This run uses the ASAP7 PDK with modified .lib files. The gates' delay, capacitance and power values were changed, so the results differ from those of the original ASAP7. The other PDK files (.lef, .gds, wire RC) are unchanged.

[src/rtl/i2s_playout_controller.sv]
// Playout sequencer for the I2S MSB transmitter reading the circular channel_buffer.
// Primes on producer advances, requests transmitter resync, and polices playout lag.
module i2s_playout_controller #(
  parameter int CIRC_BUF_BITS = 3,
  parameter int ADDR_BITS     = 11,
  parameter int TARGET_LAG    = 4,
  parameter int LAG_TOL       = 1,
  parameter int LOCK_FRAMES   = 2,
  parameter int STALL_TIMEOUT = 4096
) (
  input  logic                     clk_i,
  input  logic                     rst_ni,
  input  logic                     enable_i,
  input  logic [CIRC_BUF_BITS-1:0] wr_frame_idx_i,
  input  logic [ADDR_BITS-1:0]     ram_read_addr_i,
  input  logic                     i2s_running_i,
  output logic                     resync_req_o,
  output logic [CIRC_BUF_BITS-1:0] last_good_frame_idx_o,
  output logic                     locked_o,
  output logic                     underrun_o,
  output logic                     overrun_o,
  output logic [7:0]               resync_count_o
);

  // state  | meaning
  // IDLE   | playout disabled or dropped after a producer stall
  // PRIME  | counting producer advances before the first resync
  // RESYNC | resync_req_o held until a frame boundary with transmitter running
  // RUN    | locked; lag checked on every read-side frame boundary

  localparam int FRAME_BITS = ADDR_BITS - CIRC_BUF_BITS;
  localparam int STALL_W    = $clog2(STALL_TIMEOUT);
  localparam int ADV_W      = $clog2(LOCK_FRAMES + 1);

  localparam logic [STALL_W-1:0]       STALL_RELOAD = STALL_W'(STALL_TIMEOUT - 1);
  localparam logic [ADV_W-1:0]         ADV_LAST     = ADV_W'(LOCK_FRAMES - 1);
  localparam logic [CIRC_BUF_BITS-1:0] LAG_MIN      = CIRC_BUF_BITS'(TARGET_LAG - LAG_TOL);
  localparam logic [CIRC_BUF_BITS-1:0] LAG_MAX      = CIRC_BUF_BITS'(TARGET_LAG + LAG_TOL);

  typedef enum logic [1:0] {IDLE, PRIME, RESYNC, RUN} state_t;

  state_t                   state;
  logic [CIRC_BUF_BITS-1:0] wr_idx_q;
  logic [ADV_W-1:0]         adv_cnt;
  logic [STALL_W-1:0]       stall_cnt;
  logic                     seen_adv;

  logic                     advance;
  logic                     boundary;
  logic                     stall_expired;
  logic [CIRC_BUF_BITS-1:0] rd_frame;
  logic [CIRC_BUF_BITS-1:0] lag;

  assign advance       = (wr_frame_idx_i != wr_idx_q);
  assign rd_frame      = ram_read_addr_i[ADDR_BITS-1 -: CIRC_BUF_BITS];
  assign boundary      = &ram_read_addr_i[FRAME_BITS-1:0];
  // Uses the live producer index so a same-cycle advance is already counted.
  assign lag           = wr_frame_idx_i - rd_frame;
  assign stall_expired = (state != IDLE) && !advance && (stall_cnt == '0);

  always_ff @(posedge clk_i or negedge rst_ni) begin
    if (!rst_ni) begin
      state                 <= IDLE;
      wr_idx_q              <= '0;
      adv_cnt               <= '0;
      stall_cnt             <= STALL_RELOAD;
      seen_adv              <= 1'b0;
      resync_req_o          <= 1'b0;
      last_good_frame_idx_o <= '0;
      locked_o              <= 1'b0;
      underrun_o            <= 1'b0;
      overrun_o             <= 1'b0;
      resync_count_o        <= '0;
    end else begin
      wr_idx_q   <= wr_frame_idx_i;
      underrun_o <= 1'b0;
      overrun_o  <= 1'b0;

      if (state != IDLE) begin
        last_good_frame_idx_o <= wr_frame_idx_i;
      end

      // Down-counter reloads on each advance; zero with no advance is the timeout.
      if (state == IDLE || advance) begin
        stall_cnt <= STALL_RELOAD;
      end else if (stall_cnt != '0) begin
        stall_cnt <= stall_cnt - 1'b1;
      end

      if (!enable_i) begin
        state        <= IDLE;
        resync_req_o <= 1'b0;
        locked_o     <= 1'b0;
      end else if (stall_expired) begin
        underrun_o   <= 1'b1;
        state        <= IDLE;
        resync_req_o <= 1'b0;
        locked_o     <= 1'b0;
      end else begin
        case (state)
          IDLE: begin
            state   <= PRIME;
            adv_cnt <= '0;
          end
          PRIME: begin
            if (advance) begin
              if (adv_cnt == ADV_LAST) begin
                state        <= RESYNC;
                resync_req_o <= 1'b1;
                seen_adv     <= 1'b0;
              end else begin
                adv_cnt <= adv_cnt + 1'b1;
              end
            end
          end
          RESYNC: begin
            if (advance) begin
              seen_adv <= 1'b1;
            end
            if (boundary && i2s_running_i && (seen_adv || advance)) begin
              state        <= RUN;
              resync_req_o <= 1'b0;
              locked_o     <= 1'b1;
            end
          end
          RUN: begin
            if (boundary && (lag < LAG_MIN || lag > LAG_MAX)) begin
              underrun_o   <= (lag < LAG_MIN);
              overrun_o    <= (lag > LAG_MAX);
              state        <= RESYNC;
              resync_req_o <= 1'b1;
              locked_o     <= 1'b0;
              seen_adv     <= 1'b0;
              if (resync_count_o != 8'hFF) begin
                resync_count_o <= resync_count_o + 1'b1;
              end
            end
          end
          default: begin
            state        <= IDLE;
            resync_req_o <= 1'b0;
            locked_o     <= 1'b0;
          end
        endcase
      end
    end
  end

endmodule

[config.mk]
export PLATFORM = asap7
export DESIGN_NAME = i2s_playout_controller
export DESIGN_NICKNAME = d
export VERILOG_FILES = /design/src/rtl/i2s_playout_controller.sv
export SDC_FILE = /design/constraint.sdc
export NUM_CORES = 1
export LEC_CHECK = 0
export BC_NLDM_LIB_FILES = /design/modified/asap7sc7p5t_AO_RVT_FF_nldm_211120.lib /design/modified/asap7sc7p5t_INVBUF_RVT_FF_nldm_220122.lib /design/modified/asap7sc7p5t_OA_RVT_FF_nldm_211120.lib /design/modified/asap7sc7p5t_SIMPLE_RVT_FF_nldm_211120.lib /design/modified/asap7sc7p5t_SEQ_RVT_FF_nldm_220123.lib
export BUFFER_PORTS_ARGS = -buffer_cell BUFx4_ASAP7_75t_R
export CAP_MARGIN = 20
export CELL_PAD_IN_SITES_DETAIL_PLACEMENT = 0
export CELL_PAD_IN_SITES_GLOBAL_PLACEMENT = 1
export CORE_MARGIN = 1
export CORE_UTILIZATION = 50
export CORNER = BC
export DETAILED_ROUTE_END_ITERATION = 6
export HOLD_SLACK_MARGIN = 5.0
export PLACE_DENSITY = 0.83
export SLEW_MARGIN = 20
export SYNTH_ARGS = -nofsm -noshare
export SYNTH_HDL_FRONTEND = slang
export SYNTH_SLANG_ARGS = --single-unit
[constraint.sdc]
# times in ps, capacitances in fF
create_clock -name clk_i -period 440 [get_ports clk_i]
set_input_delay 44 -clock clk_i [delete_from_list [all_inputs] [get_ports clk_i]]
set_output_delay 44 -clock clk_i [all_outputs]
set_load 0.5 [all_outputs]
[asap7_excerpts/config.mk]
# Some lines of asap7/config.mk
# The design's config.mk overrides what is set with ?=.
export DONT_USE_CELLS          = *x1p*_ASAP7* *xp*_ASAP7*
export DONT_USE_CELLS          += SDF* ICG*
export IO_PLACER_H             ?= M4
export IO_PLACER_V             ?= M5
export PLACE_DENSITY ?= 0.60
export MIN_ROUTING_LAYER       ?= M2
export MIN_CLK_ROUTING_LAYER   ?= M4
export MAX_ROUTING_LAYER       ?= M7
[asap7_excerpts/tech.lef]
# Some lines of asap7/lef/asap7_tech_1x_201209.lef
LAYER M1
  TYPE ROUTING ;
  DIRECTION VERTICAL ;
  PITCH 0.036 ;
  WIDTH 0.018 ;
END M1
LAYER M2
  TYPE ROUTING ;
  DIRECTION HORIZONTAL ;
  WIDTH 0.018 ;
  PITCH 0.045 0.036 ;
END M2
LAYER M3
  TYPE ROUTING ;
  DIRECTION VERTICAL ;
  PITCH 0.036 ;
  WIDTH 0.018 ;
END M3
LAYER M4
  TYPE ROUTING ;
  DIRECTION HORIZONTAL ;
  PITCH 0.048 ;
  WIDTH 0.024 ;
END M4
LAYER M5
  TYPE ROUTING ;
  DIRECTION VERTICAL ;
  PITCH 0.048 ;
  WIDTH 0.024 ;
END M5
LAYER M6
  TYPE ROUTING ;
  DIRECTION HORIZONTAL ;
  PITCH 0.064 ;
  WIDTH 0.032 ;
END M6
LAYER M7
  TYPE ROUTING ;
  DIRECTION VERTICAL ;
  PITCH 0.064 ;
  WIDTH 0.032 ;
  TYPE ROUTING ;
  DIRECTION VERTICAL ;
END M7
# Some lines of asap7/lef/asap7sc7p5t_28_R_1x_220121a.lef
SITE asap7sc7p5t
  CLASS CORE ;
  SIZE 0.054 BY 0.270 ;
END asap7sc7p5t
[asap7_excerpts/setRC.tcl]
# Some lines of asap7/setRC.tcl
# Resistance in kohm and capacitance in fF, per um of wire. Final timing uses extracted values instead.
set_layer_rc -layer M2 -resistance 4.62311E-02 -capacitance 1.84542E-01
set_layer_rc -layer M3 -resistance 3.63251E-02 -capacitance 1.53955E-01
set_layer_rc -layer M4 -resistance 2.03083E-02 -capacitance 1.89434E-01
set_layer_rc -layer M5 -resistance 1.93005E-02 -capacitance 1.71593E-01
set_layer_rc -layer M6 -resistance 1.18619E-02 -capacitance 1.76146E-01
set_layer_rc -layer M7 -resistance 1.25311E-02 -capacitance 1.47030E-01
set_wire_rc -signal -resistance 3.23151E-02 -capacitance 1.73323E-01
set_wire_rc -clock -resistance 5.13971E-02 -capacitance 1.44549E-01
[asap7_excerpts/modified/cells.lib]
/* modified .lib: these are not the original PDK's values */
/* An excerpt, not the whole library; the values are the modified ones that the flow read. It holds,
   for a selection of cell families, the type with the most total area after synthesis of the first
   run. It also covers part of the worst setup path after synthesis of the first run. Some of that
   path's arcs have their delay table, with only the index points near the path's slews and loads.
   Where several tables fit an arc's edges, the slowest sets its delay; tables that set no delay on
   this path are left out. Further tables are examples, with their first few index points only.
   Units and nominal conditions, the same in each file, are given once. Other cells, attributes and
   tables are omitted. */
/* /design/modified/asap7sc7p5t_AO_RVT_FF_nldm_211120.lib (modified) */
library (asap7sc7p5t_AO_RVT_FF_nldm_211120) {
  delay_model : table_lookup;
  capacitive_load_unit (1,ff);
  leakage_power_unit : "1pW";
  time_unit : "1ps";
  voltage_unit : "1V";
  input_threshold_pct_fall : 50;
  input_threshold_pct_rise : 50;
  nom_voltage : 0.77;
  output_threshold_pct_fall : 50;
  output_threshold_pct_rise : 50;
  slew_lower_threshold_pct_fall : 10;
  slew_lower_threshold_pct_rise : 10;
  slew_upper_threshold_pct_fall : 90;
  slew_upper_threshold_pct_rise : 90;
  lu_table_template (delay_template_7x7_x1) {
    variable_1 : input_net_transition;
    variable_2 : total_output_net_capacitance;
  }
  cell (AO21x1_ASAP7_75t_R) {
    area : 0.08748;
    leakage_power () {
      value : 82.8353;
    }
    pin (Y) {
      direction : output;
      function : "(A1 * A2) + (B)";
    }
    pin (A1) {
      direction : input;
      capacitance : 0.589008;
    }
    pin (A2) {
      direction : input;
      capacitance : 0.602464;
    }
    pin (B) {
      direction : input;
      capacitance : 0.60274;
    }
  }
  cell (AO21x2_ASAP7_75t_R) {
    area : 0.10206;
    pin (Y) {
      direction : output;
      function : "(A1 * A2) + (B)";
      timing () {
        related_pin : "A2";
        timing_sense : positive_unate;
        timing_type : combinational;
        cell_fall (delay_template_7x7_x1) {
          index_1 ("5, 10, 20");
          index_2 ("1.44, 2.88, 5.76, 11.52");
          values ( \
            "11.212, 12.8681, 15.6186, 20.4571", \
            "12.1011, 13.7576, 16.5186, 21.3508", \
            "14.142, 15.7763, 18.5218, 23.33" \
          );
        }
      }
    }
    pin (A1) {
      direction : input;
      capacitance : 0.588653;
    }
    pin (A2) {
      direction : input;
      capacitance : 0.60378;
    }
    pin (B) {
      direction : input;
      capacitance : 0.60402;
    }
  }
}
/* /design/modified/asap7sc7p5t_INVBUF_RVT_FF_nldm_220122.lib (modified) */
library (asap7sc7p5t_INVBUF_RVT_FF_nldm_211120) {
  lu_table_template (delay_template_7x7_x1) {
    variable_1 : input_net_transition;
    variable_2 : total_output_net_capacitance;
  }
  power_lut_template (power_template_7x7_x1) {
    variable_1 : input_transition_time;
    variable_2 : total_output_net_capacitance;
  }
  cell (BUFx6f_ASAP7_75t_R) {
    area : 0.1458;
    leakage_power () {
      value : 313.116;
    }
    pin (Y) {
      direction : output;
      function : "A";
      timing () {
        related_pin : "A";
        timing_sense : positive_unate;
        timing_type : combinational;
        cell_rise (delay_template_7x7_x1) {
          index_1 ("5, 10");
          index_2 ("2.88, 5.76, 11.52");
          values ( \
            "9.83805, 11.3329, 13.9179", \
            "11.2246, 12.7119, 15.2744" \
          );
        }
      }
    }
    pin (A) {
      direction : input;
      capacitance : 1.5198;
    }
  }
  cell (INVx1_ASAP7_75t_R) {
    area : 0.04374;
    leakage_power () {
      value : 27.0714;
    }
    pin (Y) {
      direction : output;
      function : "!A";
      timing () {
        related_pin : "A";
        timing_sense : negative_unate;
        timing_type : combinational;
        cell_rise (delay_template_7x7_x1) {
          index_1 ("5, 10");
          index_2 ("0.72, 1.44");
          values ( \
            "2.62551, 3.62383", \
            "3.37267, 4.47393" \
          );
        }
      }
      internal_power () {
        related_pin : "A";
        rise_power (power_template_7x7_x1) {
          index_1 ("5, 10");
          index_2 ("0.72, 1.44");
          values ( \
            "0.146747, 0.151136", \
            "0.141292, 0.143934" \
          );
        }
      }
    }
    pin (A) {
      direction : input;
      capacitance : 0.540136;
    }
  }
}
/* /design/modified/asap7sc7p5t_OA_RVT_FF_nldm_211120.lib (modified) */
library (asap7sc7p5t_OA_RVT_FF_nldm_211120) {
  lu_table_template (delay_template_7x7_x1) {
    variable_1 : input_net_transition;
    variable_2 : total_output_net_capacitance;
  }
  cell (OA21x2_ASAP7_75t_R) {
    area : 0.10206;
    leakage_power () {
      value : 117.209;
    }
    pin (Y) {
      direction : output;
      function : "(A1 * B) + (A2 * B)";
      timing () {
        related_pin : "A1";
        timing_sense : positive_unate;
        timing_type : combinational;
        cell_rise (delay_template_7x7_x1) {
          index_1 ("5, 10, 20");
          index_2 ("1.44, 2.88");
          values ( \
            "8.36345, 9.71665", \
            "9.14494, 10.4985", \
            "10.6432, 11.9828" \
          );
        }
      }
    }
    pin (A1) {
      direction : input;
      capacitance : 0.636908;
    }
    pin (A2) {
      direction : input;
      capacitance : 0.667945;
    }
    pin (B) {
      direction : input;
      capacitance : 0.655411;
    }
  }
}
/* /design/modified/asap7sc7p5t_SIMPLE_RVT_FF_nldm_211120.lib (modified) */
library (asap7sc7p5t_SIMPLE_RVT_FF_nldm_250407) {
  lu_table_template (delay_template_7x7) {
    variable_1 : input_net_transition;
    variable_2 : total_output_net_capacitance;
  }
  power_lut_template (power_template_7x7) {
    variable_1 : input_transition_time;
    variable_2 : total_output_net_capacitance;
  }
  cell (AND3x1_ASAP7_75t_R) {
    area : 0.08748;
    cell_leakage_power : 75.4443;
    leakage_power () {
      value : 75.4443;
    }
    pin (Y) {
      direction : output;
      function : "(A * B * C)";
      timing () {
        related_pin : "A";
        timing_sense : positive_unate;
        timing_type : combinational;
        cell_rise (delay_template_7x7) {
          index_1 ("5, 10, 20");
          index_2 ("0.72, 1.44");
          values ( \
            "14.7516, 17.1492", \
            "15.9277, 18.3119", \
            "18.2589, 20.6556" \
          );
        }
      }
    }
    pin (A) {
      direction : input;
      capacitance : 0.54879;
    }
    pin (B) {
      direction : input;
      capacitance : 0.514455;
    }
    pin (C) {
      direction : input;
      capacitance : 0.54215;
    }
  }
  cell (FAx1_ASAP7_75t_R) {
    area : 0.20412;
    cell_leakage_power : 94.5295;
    leakage_power () {
      value : 94.5295;
    }
    pin (CON) {
      direction : output;
      function : "(!A * !B) + (!A * !CI) + (!B * !CI)";
      timing () {
        related_pin : "CI";
        timing_sense : negative_unate;
        timing_type : combinational;
        when : "(!A * B)";
        cell_rise (delay_template_7x7) {
          index_1 ("5, 10, 20");
          index_2 ("0.72, 1.44");
          values ( \
            "11.8578, 15.2742", \
            "13.1122, 16.5506", \
            "15.8241, 19.2471" \
          );
        }
      }
    }
    pin (SN) {
      direction : output;
      function : "(A * B * !CI) + (A * !B * CI) + (!A * B * CI) + (!A * !B * !CI)";
    }
    pin (A) {
      direction : input;
      capacitance : 1.65506;
    }
    pin (B) {
      direction : input;
      capacitance : 1.816;
    }
    pin (CI) {
      direction : input;
      capacitance : 1.33754;
    }
  }
  cell (NAND2x1_ASAP7_75t_R) {
    area : 0.08748;
    cell_leakage_power : 62.7996;
    leakage_power () {
      value : 62.7996;
    }
    pin (Y) {
      direction : output;
      function : "(!A) + (!B)";
      timing () {
        related_pin : "A";
        timing_sense : negative_unate;
        timing_type : combinational;
        cell_fall (delay_template_7x7) {
          index_1 ("5, 10");
          index_2 ("0.72, 1.44");
          values ( \
            "3.68503, 4.65999", \
            "4.24237, 5.32479" \
          );
        }
      }
    }
    pin (A) {
      direction : input;
      capacitance : 1.13293;
    }
    pin (B) {
      direction : input;
      capacitance : 1.13458;
    }
  }
  cell (NOR2x1_ASAP7_75t_R) {
    area : 0.08748;
    cell_leakage_power : 39.4507;
    leakage_power () {
      value : 39.4507;
    }
    pin (Y) {
      direction : output;
      function : "(!A * !B)";
      timing () {
        related_pin : "A";
        timing_sense : negative_unate;
        timing_type : combinational;
        cell_rise (delay_template_7x7) {
          index_1 ("5, 10");
          index_2 ("0.72, 1.44, 2.88");
          values ( \
            "4.73646, 6.05516, 8.63438", \
            "5.58723, 6.94802, 9.54015" \
          );
        }
      }
    }
    pin (A) {
      direction : input;
      capacitance : 0.91513;
    }
    pin (B) {
      direction : input;
      capacitance : 0.92752;
    }
  }
  cell (OR3x1_ASAP7_75t_R) {
    area : 0.08748;
    cell_leakage_power : 42.956;
    leakage_power () {
      value : 42.956;
    }
    pin (Y) {
      direction : output;
      function : "(A) + (B) + (C)";
    }
    pin (A) {
      direction : input;
      capacitance : 0.607936;
    }
    pin (B) {
      direction : input;
      capacitance : 0.570264;
    }
    pin (C) {
      direction : input;
      capacitance : 0.601029;
    }
  }
  cell (OR5x1_ASAP7_75t_R) {
    area : 0.11664;
    pin (Y) {
      direction : output;
      function : "(A) + (B) + (C) + (D) + (E)";
      timing () {
        related_pin : "D";
        timing_sense : positive_unate;
        timing_type : combinational;
        cell_fall (delay_template_7x7) {
          index_1 ("5, 10");
          index_2 ("1.44, 2.88");
          values ( \
            "22.5655, 25.9692", \
            "23.1828, 26.5777" \
          );
        }
      }
    }
    pin (A) {
      direction : input;
      capacitance : 0.527626;
    }
    pin (B) {
      direction : input;
      capacitance : 0.485905;
    }
    pin (C) {
      direction : input;
      capacitance : 0.484041;
    }
    pin (D) {
      direction : input;
      capacitance : 0.484418;
    }
    pin (E) {
      direction : input;
      capacitance : 0.522334;
    }
  }
  cell (TIEHIx1_ASAP7_75t_R) {
    area : 0.04374;
    cell_leakage_power : 0.579447;
    leakage_power () {
      value : 0.579447;
    }
    pin (H) {
      direction : output;
      function : "1";
    }
  }
  cell (XNOR2x2_ASAP7_75t_R) {
    area : 0.16038;
    cell_leakage_power : 97.25;
    leakage_power () {
      value : 97.25;
    }
    pin (Y) {
      direction : output;
      function : "(A * B) + (!A * !B)";
      timing () {
        related_pin : "B";
        timing_sense : negative_unate;
        timing_type : combinational;
        when : "!A";
        cell_fall (delay_template_7x7) {
          index_1 ("5, 10");
          index_2 ("1.44, 2.88, 5.76, 11.52");
          values ( \
            "15.7184, 17.379, 20.0996, 24.8323", \
            "16.4865, 18.1438, 20.8641, 25.5937" \
          );
        }
      }
      internal_power () {
        related_pin : "B";
        rise_power (power_template_7x7) {
          index_1 ("5, 10, 20");
          index_2 ("1.44, 2.88, 5.76");
          values ( \
            "0.93532, 0.95008, 0.962607", \
            "0.926385, 0.940262, 0.953555", \
            "0.920968, 0.935123, 0.94854" \
          );
        }
      }
    }
    pin (A) {
      direction : input;
      capacitance : 1.14717;
    }
    pin (B) {
      direction : input;
      capacitance : 1.0752;
    }
  }
}
/* /design/modified/asap7sc7p5t_SEQ_RVT_FF_nldm_220123.lib (modified) */
library (asap7sc7p5t_SEQ_RVT_FF_nldm_220123) {
  lu_table_template (delay_template_7x7) {
    variable_1 : input_net_transition;
    variable_2 : total_output_net_capacitance;
  }
  power_lut_template (passive_power_template_7x1) {
    variable_1 : input_transition_time;
  }
  cell (DFFASRHQNx1_ASAP7_75t_R) {
    area : 0.37908;
    leakage_power () {
      value : 244.059;
    }
    pin (QN) {
      direction : output;
      function : "IQN";
      timing () {
        related_pin : "CLK";
        timing_sense : non_unate;
        timing_type : rising_edge;
        cell_rise (delay_template_7x7) {
          index_1 ("5, 10, 20");
          index_2 ("0.72, 1.44");
          values ( \
            "27.3385, 29.9521", \
            "28.4597, 31.0807", \
            "30.4634, 33.0848" \
          );
        }
      }
    }
    pin (CLK) {
      direction : input;
      capacitance : 0.402522;
      internal_power () {
        when : "(!D * !RESETN * !SETN * !QN)";
        rise_power (passive_power_template_7x1) {
          index_1 ("5, 10, 20");
          values ( \
            "0.23415, 0.230762, 0.22748" \
          );
        }
      }
    }
    pin (D) {
      direction : input;
      capacitance : 0.498743;
    }
    pin (RESETN) {
      direction : input;
      capacitance : 0.642327;
    }
    pin (SETN) {
      direction : input;
      capacitance : 0.931568;
    }
    ff (IQN,IQNN) {
      clear : "!SETN";
      clocked_on : "CLK";
      next_state : "!D";
      preset : "!RESETN";
    }
  }
}
(results with the modified .lib)
---- Word level (Yosys, flattened, before mapping) ----
Cells that the tools add are included.
W data, S select, Z words.
word-level totals
  logic and storage cells ................. 94
  register bits after elaboration ......... 35
  input bits .............................. 18
cells by class
  equal/unequal tests ..................... 17
  mux-type cells .......................... 36
  order comparisons ....................... 2
  add/sub/neg operators ................... 4
  reduce and logical (&&, ||, !) cells .... 23
  bitwise gates (word level) .............. 1
operators with widths
  operator                 count
  $mux W12                 2
  $mux W1                  21
  $mux W2                  8
  $ne A4 B4 Y1 const B     4
  $reduce_and A5 Y1        3
  $logic_not A12 Y1        1
  $reduce_bool A12 Y1      1
  $sub A12 B1 Y12 const B  1
  $ne A2 B2 Y1 const B     5
  $add A8 B1 Y8 const B    1
  $ne A8 B8 Y1 const B     1
  $pmux W2 S4              1
  $reduce_and A8 Y1        1
  $reduce_and A7 Y1        1
  $pmux W1 S3              2
  $reduce_bool A2 Y1       3
  $logic_and A1 B1 Y1      5
  $ne A5 B1 Y1 const B     1
  $eq A2 B1 Y1 const B     2
  $eq A2 B2 Y1 const B     2
  $ne A4 B1 Y1 const B     1
  $pmux W2 S2              1
  $reduce_and A4 Y1        1
  $gt A3 B3 Y1 const B     1
  other kinds (11)         13

---- Depth between registers and ports, before layout ----
Gate-level depths: netlist of the first run.
  depth in word-level cells ............... 8
  depth in mapped cells ................... 9
  gate-level depth less buffers ........... 9

---- Worst setup path after synthesis of the first run ----
Ideal clock, no wire load.
  path kind ............................... input to register
  start ................................... in wr_frame_idx_i[0]
  end ..................................... reg resync_count_o[3]
  path buffers ............................ 0
  setup slack ............................. 268.5 ps
  cell stages on the path ................. 9
  setup time .............................. 10.8 ps
  required time ........................... 429.2 ps
  data arrival time ....................... 160.6 ps
  path through ............................ INVx1 NAND2x1 FAx1 XOR2x2 XNOR2x2 OR3x1 AO21x2 OR5x1 XNOR2x1
on the way
  cells in the longest elaborated chain, start to end .. 6
  elaborated cells between the ends (all ways) .. 11
  classes of those cells .................. add/sub (1); order compare (2); eq/ne (1); bitwise (1); reduce/logical (6)
ends and longest elaborated chain
  item                                                   RTL line  source
  start: declaration                                     14        input logic [CIRC_BUF_BITS-1:0] wr_frame_idx_i,
  branches (longest 5 deep; another with $sub A3 B3 Y3)  n/a
  $reduce_and A5 Y1 (no line) *                          n/a
  end signal: assignment                                 135       resync_count_o <= resync_count_o + 1'b1;
  end: declaration                                       22        output logic [7:0] resync_count_o
Mark *: on every way between the ends.
A chain may end at the register's enable or synchronous reset.

---- Worst setup path in the final report of the first run ----
  start ................................... reg state[0]
  end ..................................... reg resync_count_o[1]
on the way
  cells in the longest elaborated chain, start to end .. 5
  elaborated cells between the ends (all ways) .. 6
  classes of those cells .................. eq/ne (1); bitwise (1); reduce/logical (4)
ends and longest elaborated chain
  item                               RTL line  source
  start: declaration                 42        state_t state;
  start signal: assignment           63        state <= IDLE;
  start signal: assignment           91        state <= IDLE;
  start signal: assignment           96        state <= IDLE;
  $reduce_bool A2 Y1                 59        assign stall_expired = (state != IDLE) && !advance && (stall_cnt == '0);
  $logic_and A1 B1 Y1 (2 in series)  59
  $not A1 Y1 (no line)               n/a
  $reduce_and A5 Y1 (no line) *      n/a
Every way passes the cells marked *; elsewhere a longest branch is shown, timed or not.

---- Use of the excerpt's cells after synthesis of the first run ----
instances and area
  library cell                   count  area of all instances (um^2)
  DFFASRHQNx1                    35     13.268
  XNOR2x2                        9      1.443
  INVx1                          26     1.137
  AND3x1                         12     1.050
  NAND2x1                        12     1.050
  OR3x1                          11     0.962
  OA21x2                         7      0.714
  NOR2x1                         8      0.700
  AO21x1                         7      0.612
  BUFx6f                         2      0.292
  OR5x1                          2      0.233
  FAx1                           1      0.204
  AO21x2                         1      0.102
  TIEHIx1                        1      0.044
  types not in the excerpt (21)  57     7.071
  total                          191    28.883

---- Cell delays on the worst setup path before layout of the first run ----
Ideal clock, no wire load.
launch
  path kind ............................... input to register
  input arrival ........................... 44.0 ps
arc by arc
  library cell  timing arc  transitions   slew at the input (ps)  load (fF)  arc delay (ps)  arrival at the output (ps)
  INVx1         A to Y      fall to rise  0.0                     1.13       2.4             46.4
  NAND2x1       A to Y      rise to fall  3.8                     1.34       4.4             50.8
  FAx1          CI to CON   fall to rise  5.6                     1.15       14.0            64.8
  XOR2x2        B to Y      rise to rise  25.6                    1.08       18.5            83.3
  XNOR2x2       B to Y      rise to fall  5.2                     3.13       17.7            101.0
  OR3x1         C to Y      fall to fall  8.2                     1.62       15.5            116.4
  AO21x2        A2 to Y     fall to fall  8.9                     4.25       14.9            131.3
  OR5x1         D to Y      fall to fall  10.0                    1.80       24.0            155.3
  XNOR2x1       B to Y      fall to rise  11.3                    0.50       5.3             160.6
at the end point
  data arrival time ....................... 160.6 ps
  required time ........................... 429.2 ps
  setup slack ............................. 268.5 ps

(results with the modified .lib)
==> results of run 1 <==
[routing by layer]
layer	wire length [um]	part of all wire, %	track usage (%)
M2	176	38	15.0
M3	232	50	13.8
M4	41	8.8	3.01
M5	13	2.8	1.95
M6	0	0	0
M7	0	0	0
[final cells by class]
cell class | instances | area share [%]
Sequential cell | 35 | 37.5
Clock buffer | 7 | 1.69
Inverter | 26 | 3.22
Multi-Input combinational cell | 125 | 39.6
Tie cell | 35 | 4.33
Tap cell | 54 | 4.45
Timing Repair Buffer | 32 | 9.23
[flip-flops by register name (all words and copies together) (netlist names)]
name                   flops
seen_adv                   1
last_good_frame_idx_o      3
overrun_o                  1
locked_o                   1
resync_count_o             8
wr_idx_q                   3
underrun_o                 1
resync_req_o               1
stall_cnt                 12
state                      2
adv_cnt                    2
[synth_stat cells, types with 3 or more instances]
library cell | instances | area (um^2)
DFFASRHQNx1 | 35 | 13.3
INVx1 | 26 | 1.14
AND3x1 | 12 | 1.05
NAND2x1 | 12 | 1.05
OR3x1 | 11 | 0.962
XNOR2x2 | 9 | 1.44
NOR2x1 | 8 | 0.700
AND4x1 | 7 | 0.714
AO21x1 | 7 | 0.612
OA21x2 | 7 | 0.714
AND2x2 | 6 | 0.525
XOR2x2 | 6 | 0.962
AOI21x1 | 5 | 0.583
OA211x2 | 4 | 0.467
OAI21x1 | 3 | 0.350
XNOR2x1 | 3 | 0.525
XOR2x1 | 3 | 0.525
[report_power, final]
group          internal, mW  switching (mW)  leakage [nW]
Clock                0.0178          0.0341         0.483
Combinational        0.0324          0.0378          13.1
Sequential           0.0754          0.0138          5.19
[worst max-delay path, stage by stage (launching register included)]
cell	delay [ps]
DFFASRHQNx1	52
NAND2x2	19
AND4x2	43
AO21x1	14
AO21x2	13
OR3x1	11
XNOR2x2	13
[cell families (layout without fill, tap and decap cells)]
group	count (synthesis)	in the layout	share of synthesized area (%)
xor gates and xnor gates	21	21	12.0
other	1	35	0.151
DFF	35	35	45.9
buffers and inverters	30	65	5.45
AOI/OAI and AO/OA	30	30	11.6
adders and majority gates	1	1	0.707
and+or+nand+nor	73	73	24.2
[worst max path at each step]
| stage | end | startpoint | slack [ps] | cells after the start |
|---|---|---|---|---|
| after floorplan | resync_count_o[3]$_DFFE_PN0P_ | wr_frame_idx_i[0] | 269 | 9 |
| after global placement | resync_count_o[3]$_DFFE_PN0P_ | wr_frame_idx_i[0] | 245 | 10 |
| after detailed placement | resync_count_o[3]$_DFFE_PN0P_ | wr_frame_idx_i[0] | 244 | 10 |
| after CTS | resync_count_o[1]$_DFFE_PN0P_ | state[1]$_DFFE_PN0P_ | 261 | 6 |
| after global routing | resync_count_o[3]$_DFFE_PN0P_ | state[1]$_DFFE_PN0P_ | 254 | 6 |
| final | resync_count_o[1]$_DFFE_PN0P_ | state[0]$_DFFE_PN0P_ | 260 | 6 |
==> impl_metrics.csv, run 1 <==
group,metric,value,unit
outcome,status,"completed",
min_path,min_path_cells,1,
grt,grt_max_degree,36,
worst_setup_path,worstPathArrival,202,ps
sta,max_freq,5.55,GHz
synthesis,ys_types,35,
sta,hold_violations,0,
placed_design,place.port_buffers,32,
layout,layout_common_cells,"35 x DFFASRHQNx1, 35 x TIEHIx1, 32 x BUFx4",
synthesis,synth_cells,191,
clock_tree,cts_inserted_buffers,5,
die,die_y,9.60,um
layout,final_cells,314,
sta,slew_violations,0,
layout,area_delta_synth_final,22.5,%
sta,finalSetupViolCount,0,
pwr,power_density,5980,mW/mm^2
sta,min_period,180,ps
min_path,hp-start,"wr_frame_idx_i[2]",
synthesis,synth_ff_type,"DFFASRHQNx1",
min_path,worstHoldEndpoint,"wr_idx_q[2]$_DFF_PN0_",
worst_setup_path,worstPathRequired,462,ps
drt,drtIter0Drc,15,
synthesis,synthArstFlopShare,100,%
placed_design,placed_area,34.8,um^2
die,rows,27,
clock_tree,postCtsHoldBufs,0,
worst_setup_path,critPathCaptureType,"flip-flop",
worst_setup_path,timing.rr.start,"state[0]$_DFFE_PN0P_",
layout,final_util,64.2,%
layout,multi_input_comb_area,14.0,um^2
sta,skew,2.56,ps
drt,drc_errors,0,
sta,relSlewSlack,81.9,%
die,die_width,9.60,um
placed_design,globalplace.congestion,0.543,
worst_setup_path,start_kind,"flip-flop",
layout,regArea,13.3,um^2
die,core,55.1,um^2
layout,drive_above_1_share,32.3,%
clock_tree,cts_tree,"done",
placed_design,numPlacedInstances,307,
drt,detail-route-antenna-nets,0,
die,start_util,52.4,%
drt,dr.pass1.iters,2,
drt,vias,1881,
worst_setup_path,r2r_end,"resync_count_o[1]$_DFFE_PN0P_",
layout,antenna_cells,0,
synthesis,ys_seq_area_share,45.9,%
placed_design,dp_slack,244,ps
synthesis,syn_avg_cell_area,0.151,um^2
sta,hold_slack,19.8,ps
clock_tree,cts_resized,0,
synthesis,synth-seq-cells,35,
layout,final_nets,279,
clock_tree,cts-htree-levels,2,
drt,via_per_inst,5.99,
sta,fin_ws,260,ps
clock_tree,cts_sinks,35,
placed_design,dpl.hpwl,358,um
pwr,leakagePower,18.8,nW
grt,grt_pass1_vias,1761,
flow_run,cap_violations,0,
clock_tree,clockBufferDepth,2,
drt,wire_per_inst,1.48,um
drt,drt-total-wl,464,um
grt,globalRoute.totalOverflow,0,
worst_setup_path,crit_type,"flip-flop to flip-flop",
sta,tightest_slew,58.0,ps
worst_setup_path,rr_worst_depth,6,
synthesis,yosys_warnings,1,
pwr,power,0.211,mW
clock_tree,path_clk_slew,18,ps
clock_tree,postCtsSetupRepairBufs,0,
pwr,ir_drop,1.43,mV
sta,min_period_over_period,41.0,%
sta,rsz0062_at_grt,"false",
synthesis,syn-cell-area,28.9,um^2
grt,grt_usage,6.88,%
worst_setup_path,worst-path-max-fanout,11,
grt,grt_pass1_wl,800,um
die,die-area,92.2,um^2
layout,design_area,35.4,um^2
clock_tree,cts-root-buf,"BUFx2",
sta,setup_tns,0,ps
layout,fillCellCount,302,
clock_tree,insertion_delay,32,ps
die,io_pins,33,
worst_setup_path,reg2reg_setup_slack,260,ps
min_path,hold_class,"primary input to flip-flop",
No activity file was read; power rests on OpenSTA's default activity.
==> inputs of run 2 (changes only) <==
--- a/config.mk
+++ b/config.mk
@@ -5,17 +5,18 @@
 export SDC_FILE = /design/constraint.sdc
 export NUM_CORES = 1
 export LEC_CHECK = 0
+export ABC_AREA = 1
 export BC_NLDM_LIB_FILES = /design/modified/asap7sc7p5t_AO_RVT_FF_nldm_211120.lib /design/modified/asap7sc7p5t_INVBUF_RVT_FF_nldm_220122.lib /design/modified/asap7sc7p5t_OA_RVT_FF_nldm_211120.lib /design/modified/asap7sc7p5t_SIMPLE_RVT_FF_nldm_211120.lib /design/modified/asap7sc7p5t_SEQ_RVT_FF_nldm_220123.lib
 export BUFFER_PORTS_ARGS = -buffer_cell BUFx4_ASAP7_75t_R
 export CAP_MARGIN = 20
 export CELL_PAD_IN_SITES_DETAIL_PLACEMENT = 0
 export CELL_PAD_IN_SITES_GLOBAL_PLACEMENT = 1
 export CORE_MARGIN = 1
-export CORE_UTILIZATION = 50
+export CORE_UTILIZATION = 42
 export CORNER = BC
 export DETAILED_ROUTE_END_ITERATION = 6
 export HOLD_SLACK_MARGIN = 5.0
-export PLACE_DENSITY = 0.83
+export PLACE_DENSITY = 0.75
 export SLEW_MARGIN = 20
 export SYNTH_ARGS = -nofsm -noshare
 export SYNTH_HDL_FRONTEND = slang
==> constraint.sdc (replaced) <==
# times in ps, capacitances in fF
create_clock -name clk_i -period 160 [get_ports clk_i]
set_input_delay 16 -clock clk_i [delete_from_list [all_inputs] [get_ports clk_i]]
set_output_delay 16 -clock clk_i [all_outputs]
set_load 0.5 [all_outputs]
(results with the modified .lib)
==> run 2 against run 1 <==
  * Clock power increased to 3.0 times the previous value
  * Synthesized cell count grew 24%
  * Clock skew up 0.65 ps
  * Design area up 16%
  * Final cell count rose by 25%
  * Wire length up 12%
  * Critical path depth up 8
  * Sequential power rose to 2.8 times the previous value
  * Sequential cell count unchanged
  * Non-clock buffer count rose by 17
  * Die area is 26% higher
  * Total power rose to 3.7 times the previous value
  * Critical path type is now primary input to flip-flop
  * Largest cell class unchanged
  * Largest power group is now combinational logic
==> impl_metrics.csv, run 2 <==
group,metric,value,unit
grt,grt_usage,6.16,%
synthesis,synth_compound_area_share,19.1,%
clock_tree,cts-htree-levels,2,
clock_tree,cts_sinks,35,
layout,top_regs,"stall_cnt: 12 flops, resync_count_o: 8 flops",
drt,drt-total-wl,520,um
sta,hold_violations,0,
clock_tree,cts_resized,0,
pwr,ir_drop,5.04,mV
die,io_pins,33,
drt,drtIter0Drc,15,
outcome,status,"completed",
clock_tree,path_clk_slew,18,ps
pwr,seqPwrFrac,32.5,%
layout,drive_above_1_share,29.6,%
worst_setup_path,cpMaxStageDelayCell,"XOR2x2",
drt,vias,2124,
pwr,p_int,0.417,mW
sta,finalSetupViolCount,0,
drt,wl_m2,200,um
pwr,power_density,18900,mW/mm^2
drt,detail-route-antenna-nets,0,
synthesis,synth_ff_type,"DFFASRHQNx1",
pwr,switching_power,0.359,mW
pwr,p_clk_share,20.2,%
placed_design,dpl.hpwl,424,um
layout,final_common_cell,"INVx1",
grt,grt_pass1_vias,2033,
synthesis,synth_largest_area_cell,"DFFASRHQNx1",
die,rows,32,
drt,wl_m4,39,um
synthesis,yosys_warnings,1,
drt,wire_per_inst,1.33,um
pwr,power,0.776,mW
layout,fillCellCount,422,
worst_setup_path,path_cells,"BUFx2 -> BUFx4 -> INVx1 -> AND2x2 -> INVx1 -> FAx1 -> XOR2x2 -> XOR2x2 -> NOR2x1 -> OAI21x1 -> NOR2x1 -> INVx1 -> OAI21x1 -> OAI21x1",
drt,via_per_inst,5.42,
layout,area_delta_synth_final,27.2,%
drt,dr_wl_m3,264,um
synthesis,syn_avg_cell_area,0.136,um^2
sta,min_period_over_period,87.3,%
worst_setup_path,max_stage_delay,20,ps
clock_tree,postCtsSetupRepairBufs,0,
pwr,p_sw_share,46.2,%
placed_design,globalplace.congestion,0.530,
synthesis,synth_fa_ha_area_share,0.631,%
sta,relSlewSlack,82.1,%
die,core,75.6,um^2
clock_tree,clockBufferDepth,2,
drt,top_layer_used,"M5",
synthesis,synth_most_common_cell,"INVx1",
worst_setup_path,critPathCaptureType,"flip-flop",
layout,layout_common_cells,"51 x INVx1, 35 x DFFASRHQNx1, 35 x TIEHIx1",
layout,final_nets,346,
synthesis,synth-xor-area-share,9.11,%
synthesis,synthArstFlopShare,100,%
drt,drc_errors,0,
worst_setup_path,worst-path-max-fanout,6,
flow_run,cap_violations,0,
die,die_y,10.8,um
synthesis,synth_common_cells,"51 x INVx1, 35 x DFFASRHQNx1, 30 x NOR2x1",
die,die_width,10.8,um
die,die-area,116,um^2
synthesis,syn-cell-area,32.3,um^2
clock_tree,cts_tree,"done",
grt,grt_max_degree,34,
layout,largest_reg_flops,12,
worst_setup_path,start_kind,"primary input",
layout,antenna_cells,0,
layout,top_register,"stall_cnt",
worst_setup_path,worstPathRequired,182,ps
synthesis,synth_cells,237,
clock_tree,postCtsHoldBufs,9,
placed_design,place.port_buffers,32,
sta,skew,3.21,ps
clock_tree,cts_inserted_buffers,5,
min_path,hold_class,"primary input to flip-flop",
synthesis,synth-simple-area-share,22.0,%
worst_setup_path,worstPathArrival,162,ps
grt,grt_pass1_wl,897,um
sta,fin_ws,20.4,ps
placed_design,placed_area,39.8,um^2
synthesis,synth-seq-cells,35,
synthesis,synth_comb_area_leader,"simple AND/OR/NAND/NOR gates",
pwr,power_frac_comb,47.3,%
layout,design_area,41.1,um^2
synthesis,synthTopCellsByArea,"DFFASRHQNx1 41%, OAI21x1 9.7%, NOR2x1 8.1%",
sta,rsz0062_at_grt,"false",
synthesis,synth_top_area_share,41.0,%
synthesis,ys_seq_area_share,41.0,%
pwr,leakagePower,22.0,nW
synthesis,ys_types,26,
sta,min_period,140,ps
die,start_util,42.8,%
layout,final_util,54.4,%
sta,tightest_slew,57.2,ps
grt,globalRoute.totalOverflow,0,
drt,dr.pass1.iters,3,
worst_setup_path,crit_type,"primary input to flip-flop",
placed_design,dp_slack,-1.34,ps
clock_tree,insertion_delay,33,ps
clock_tree,cts-root-buf,"BUFx2",
sta,max_freq,7.16,GHz
sta,slew_violations,0,
[run 2: cell type report]
| cell class | count | area, um^2 | share of cell area, % |
|---|---|---|---|
| multi-input combinational | 144 | 16.4 | 40.0 |
| inverter | 57 | 2.58 | 6.27 |
| timing repair buffer | 49 | 4.74 | 11.5 |
| clock buffer | 8 | 0.714 | 1.74 |
| tap | 64 | 1.87 | 4.54 |
| sequential | 35 | 13.3 | 32.2 |
| tie | 35 | 1.53 | 3.72 |
[run 2: path summary, 6_finish.rpt]
| path | start | end | slack, ps | cells past startpoint |
|---|---|---|---|---|
| worst max-delay path | wr_frame_idx_i[0] | resync_count_o[4]$_DFFE_PN0P_ | 20 | 14 |
| worst min-delay path | i2s_running_i | state[0]$_DFFE_PN0P_ | 8 | 5 |
| worst max register to register | state[1]$_DFFE_PN0P_ | resync_count_o[5]$_DFFE_PN0P_ | 21 | 9 |
| worst min register to register | resync_req_o$_DFFE_PN0P_ | resync_req_o$_DFFE_PN0P_ | 27 | 3 |
| max in group asynchronous | rst_ni | last_good_frame_idx_o[0]$_DFFE_PN0P_ | 114 | 4 |
| min in group asynchronous | rst_ni | stall_cnt[0]$_DFFE_PN1P_ | 14 | 3 |
[run 2: power groups by stage]
stage          clock network (mW)  logic [mW]  registers (mW)
2_1_floorplan                   0       0.287           0.254
3_3_place_gp                    0       0.365           0.258
3_5_place_dp                    0       0.367           0.258
4_1_cts                     0.161       0.371           0.252
5_1_grt                     0.172       0.391           0.254
6_report                    0.157       0.367           0.252
[run 2: routing by layer]
| layer | global-route usage, % | vias to the layer above |
|---|---|---|
| M1 | - | 866 |
| M2 | 13.0 | 1152 |
| M3 | 12.5 | 92 |
| M4 | 2.58 | 14 |
| M5 | 2.12 | 0 |
| M6 | 0 | 0 |
| M7 | 0 | - |
[run 2: through the flow]
stage	hold WS, ps	std cells	setup TNS, ps
2_1_floorplan	-3.09	271	0
3_3_place_gp	25.6	375	-0.136
3_5_place_dp	25.7	375	-7.38
4_1_cts	6.95	392	0
5_1_grt	5.97	392	0
6_report	8.27	392	0
[run 2: logic make-up (layout without fill, tap and decap cells)]
group	count (synthesis)	after routing
AOI/OAI and AO/OA	54	54
adders and majority gates	1	1
other	1	35
and+or+nand+nor	71	71
xor gates and xnor gates	18	18
buffers and inverters	57	114
DFF	35	35
[run 2: worst max-delay path, delay by kind of cell]
| kind | cells | cell delay [ps] |
|---|---|---|
| buffers and inverters | 5 | 45 |
| xor gates and xnor gates | 2 | 35 |
| and+or+nand+nor | 3 | 31 |
| AOI/OAI and AO/OA | 3 | 18 |
| adders and majority gates | 1 | 14 |
==> inputs of run 3 (changes only) <==
--- a/config.mk
+++ b/config.mk
@@ -11,6 +11,7 @@
 export CAP_MARGIN = 20
 export CELL_PAD_IN_SITES_DETAIL_PLACEMENT = 0
 export CELL_PAD_IN_SITES_GLOBAL_PLACEMENT = 1
+export CORE_ASPECT_RATIO = 1.4
 export CORE_MARGIN = 1
 export CORE_UTILIZATION = 42
 export CORNER = BC
(results with the modified .lib)
==> run 3 against run 2 <==
  * Fmax is 0.40% lower
  * Design area increased by 0.67%
  * Worst setup slack worse by 0.56 ps
==> impl_metrics.csv, run 3 (synthesis results as in run 2) <==
group,metric,value,unit
clock_tree,cts-root-buf,"BUFx2",
pwr,power,0.774,mW
sta,hold_violations,0,
drt,wl_m2,189,um
sta,relSlewSlack,83.3,%
layout,top_register,"stall_cnt",
layout,design_area,41.4,um^2
sta,min_period_over_period,87.6,%
sta,tightest_slew,53.3,ps
placed_design,globalplace.congestion,0.514,
drt,dr.pass1.iters,2,
drt,dr_wl_m3,299,um
clock_tree,postCtsSetupRepairBufs,0,
drt,drc_errors,0,
layout,final_common_cell,"INVx1",
placed_design,dp_slack,-3.74,ps
die,die_y,12.4,um
clock_tree,insertion_delay,34,ps
clock_tree,clockBufferDepth,2,
layout,final_nets,346,
pwr,power_density,18700,mW/mm^2
grt,grt_pass1_wl,958,um
layout,top_regs,"stall_cnt: 12 flops, resync_count_o: 8 flops",
sta,fin_ws,19.8,ps
clock_tree,path_clk_slew,20,ps
die,rows,38,
min_path,hold_class,"primary input to flip-flop",
die,start_util,42.9,%
layout,antenna_cells,0,
clock_tree,cts_inserted_buffers,5,
worst_setup_path,timing.rr.start,"state[1]$_DFFE_PN0P_",
grt,globalRoute.totalOverflow,0,
drt,drt-total-wl,545,um
placed_design,place.port_buffers,32,
die,die-area,117,um^2
drt,detail-route-antenna-nets,0,
drt,wl_m4,37,um
placed_design,placed_area,40.1,um^2
sta,min_period,140,ps
worst_setup_path,worst-path-max-fanout,8,
grt,grt_usage,6.46,%
layout,layout_common_cells,"52 x INVx1, 35 x DFFASRHQNx1, 35 x TIEHIx1",
worst_setup_path,crit_type,"flip-flop to flip-flop",
worst_setup_path,worstPathArrival,164,ps
sta,slew_violations,0,
pwr,ir_drop,5.27,mV
die,die_width,9.42,um
layout,largest_reg_flops,12,
worst_setup_path,cp-startpoint,"state[1]$_DFFE_PN0P_",
pwr,leakagePower,22.0,nW
clock_tree,cts_tree,"done",
clock_tree,cts-htree-levels,2,
grt,grt_max_degree,29,
drt,via_per_inst,5.25,
drt,drtIter0Drc,35,
die,core,75.3,um^2
worst_setup_path,start_kind,"flip-flop",
worst_setup_path,reg2reg_setup_slack,20,ps
layout,final_util,55.0,%
die,io_pins,33,
worst_setup_path,worstPathRequired,183,ps
sta,skew,2.73,ps
outcome,status,"completed",
placed_design,dpl.hpwl,441,um
sta,finalSetupViolCount,0,
sta,max_freq,7.13,GHz
sta,rsz0062_at_grt,"false",
flow_run,cap_violations,0,
layout,area_delta_synth_final,28.1,%
grt,grt_pass1_vias,2152,
clock_tree,cts_sinks,35,
worst_setup_path,critPathCaptureType,"flip-flop",
min_path,hp-start,"i2s_running_i",
layout,drive_above_1_share,29.3,%
drt,vias,2121,
drt,wire_per_inst,1.35,um
run 3: area by class of cell:
class                   count  area [um^2]
clock buffers               7        0.598
clock inverters             1       0.0437
fillers                   421         33.9
inverters                  57         2.58
multi-input cells         144         16.4
flip-flops and latches     35         13.3
well taps                  76         2.22
tie cells                  35         1.53
repair buffers             49         4.74
run 3: per-layer routing:
| layer | track usage, % | part of all wire [%] | up-vias |
|---|---|---|---|
| M7 | 0 | 0 | - |
| M6 | 0 | 0 | 0 |
| M5 | 2.27 | 3.5 | 0 |
| M4 | 2.50 | 6.8 | 15 |
| M3 | 14.4 | 55 | 73 |
| M2 | 12.2 | 35 | 1167 |
| M1 | - | - | 866 |
run 3: worst max-delay path: stages, from the launching register on:
cell and delay (ps):
DFFASRHQNx1 41, INVx2 6, NOR2x2 10, INVx2 8, NAND3x2 11, OAI21x1 13
NOR2x2 11, NAND2x2 7, BUFx6f 13, OAI21x1 4
run 3: what timing repair did:
action / 4_1_cts / 5_1_grt
gates resized for setup: 0 / 0
hold buffers: 9 / 0
endpoints found under the hold margin: 42 / 0
run 3: power by group:
part	switching [mW]	total, mW	leakage, nW	internal, mW
registers	0.0278	0.252	5.20	0.224
clock network	0.103	0.155	0.509	0.0525
logic	0.231	0.367	16.3	0.137
run 3: final timing paths:
check / to / cells past startpoint
setup / recovery: resync_count_o[3]$_DFFE_PN0P_ / 9
setup reg to reg: resync_count_o[3]$_DFFE_PN0P_ / 9
max in group asynchronous: state[1]$_DFFE_PN0P_ / 4
hold / removal: state[0]$_DFFE_PN0P_ / 5
hold reg to reg: locked_o$_DFFE_PN0P_ / 3
min in group asynchronous: adv_cnt[1]$_DFFE_PN0P_ / 3
run 3: stage by stage:
stage / hold slack [ps] / std cells / TNS, ps
3_5_place_dp: 25.6 / 387 / -21.7
2_1_floorplan: -3.09 / 271 / 0
6_report: 6.42 / 404 / 0
3_3_place_gp: 25.8 / 387 / -2.69
5_1_grt: 5.10 / 404 / 0
4_1_cts: 5.77 / 404 / 0
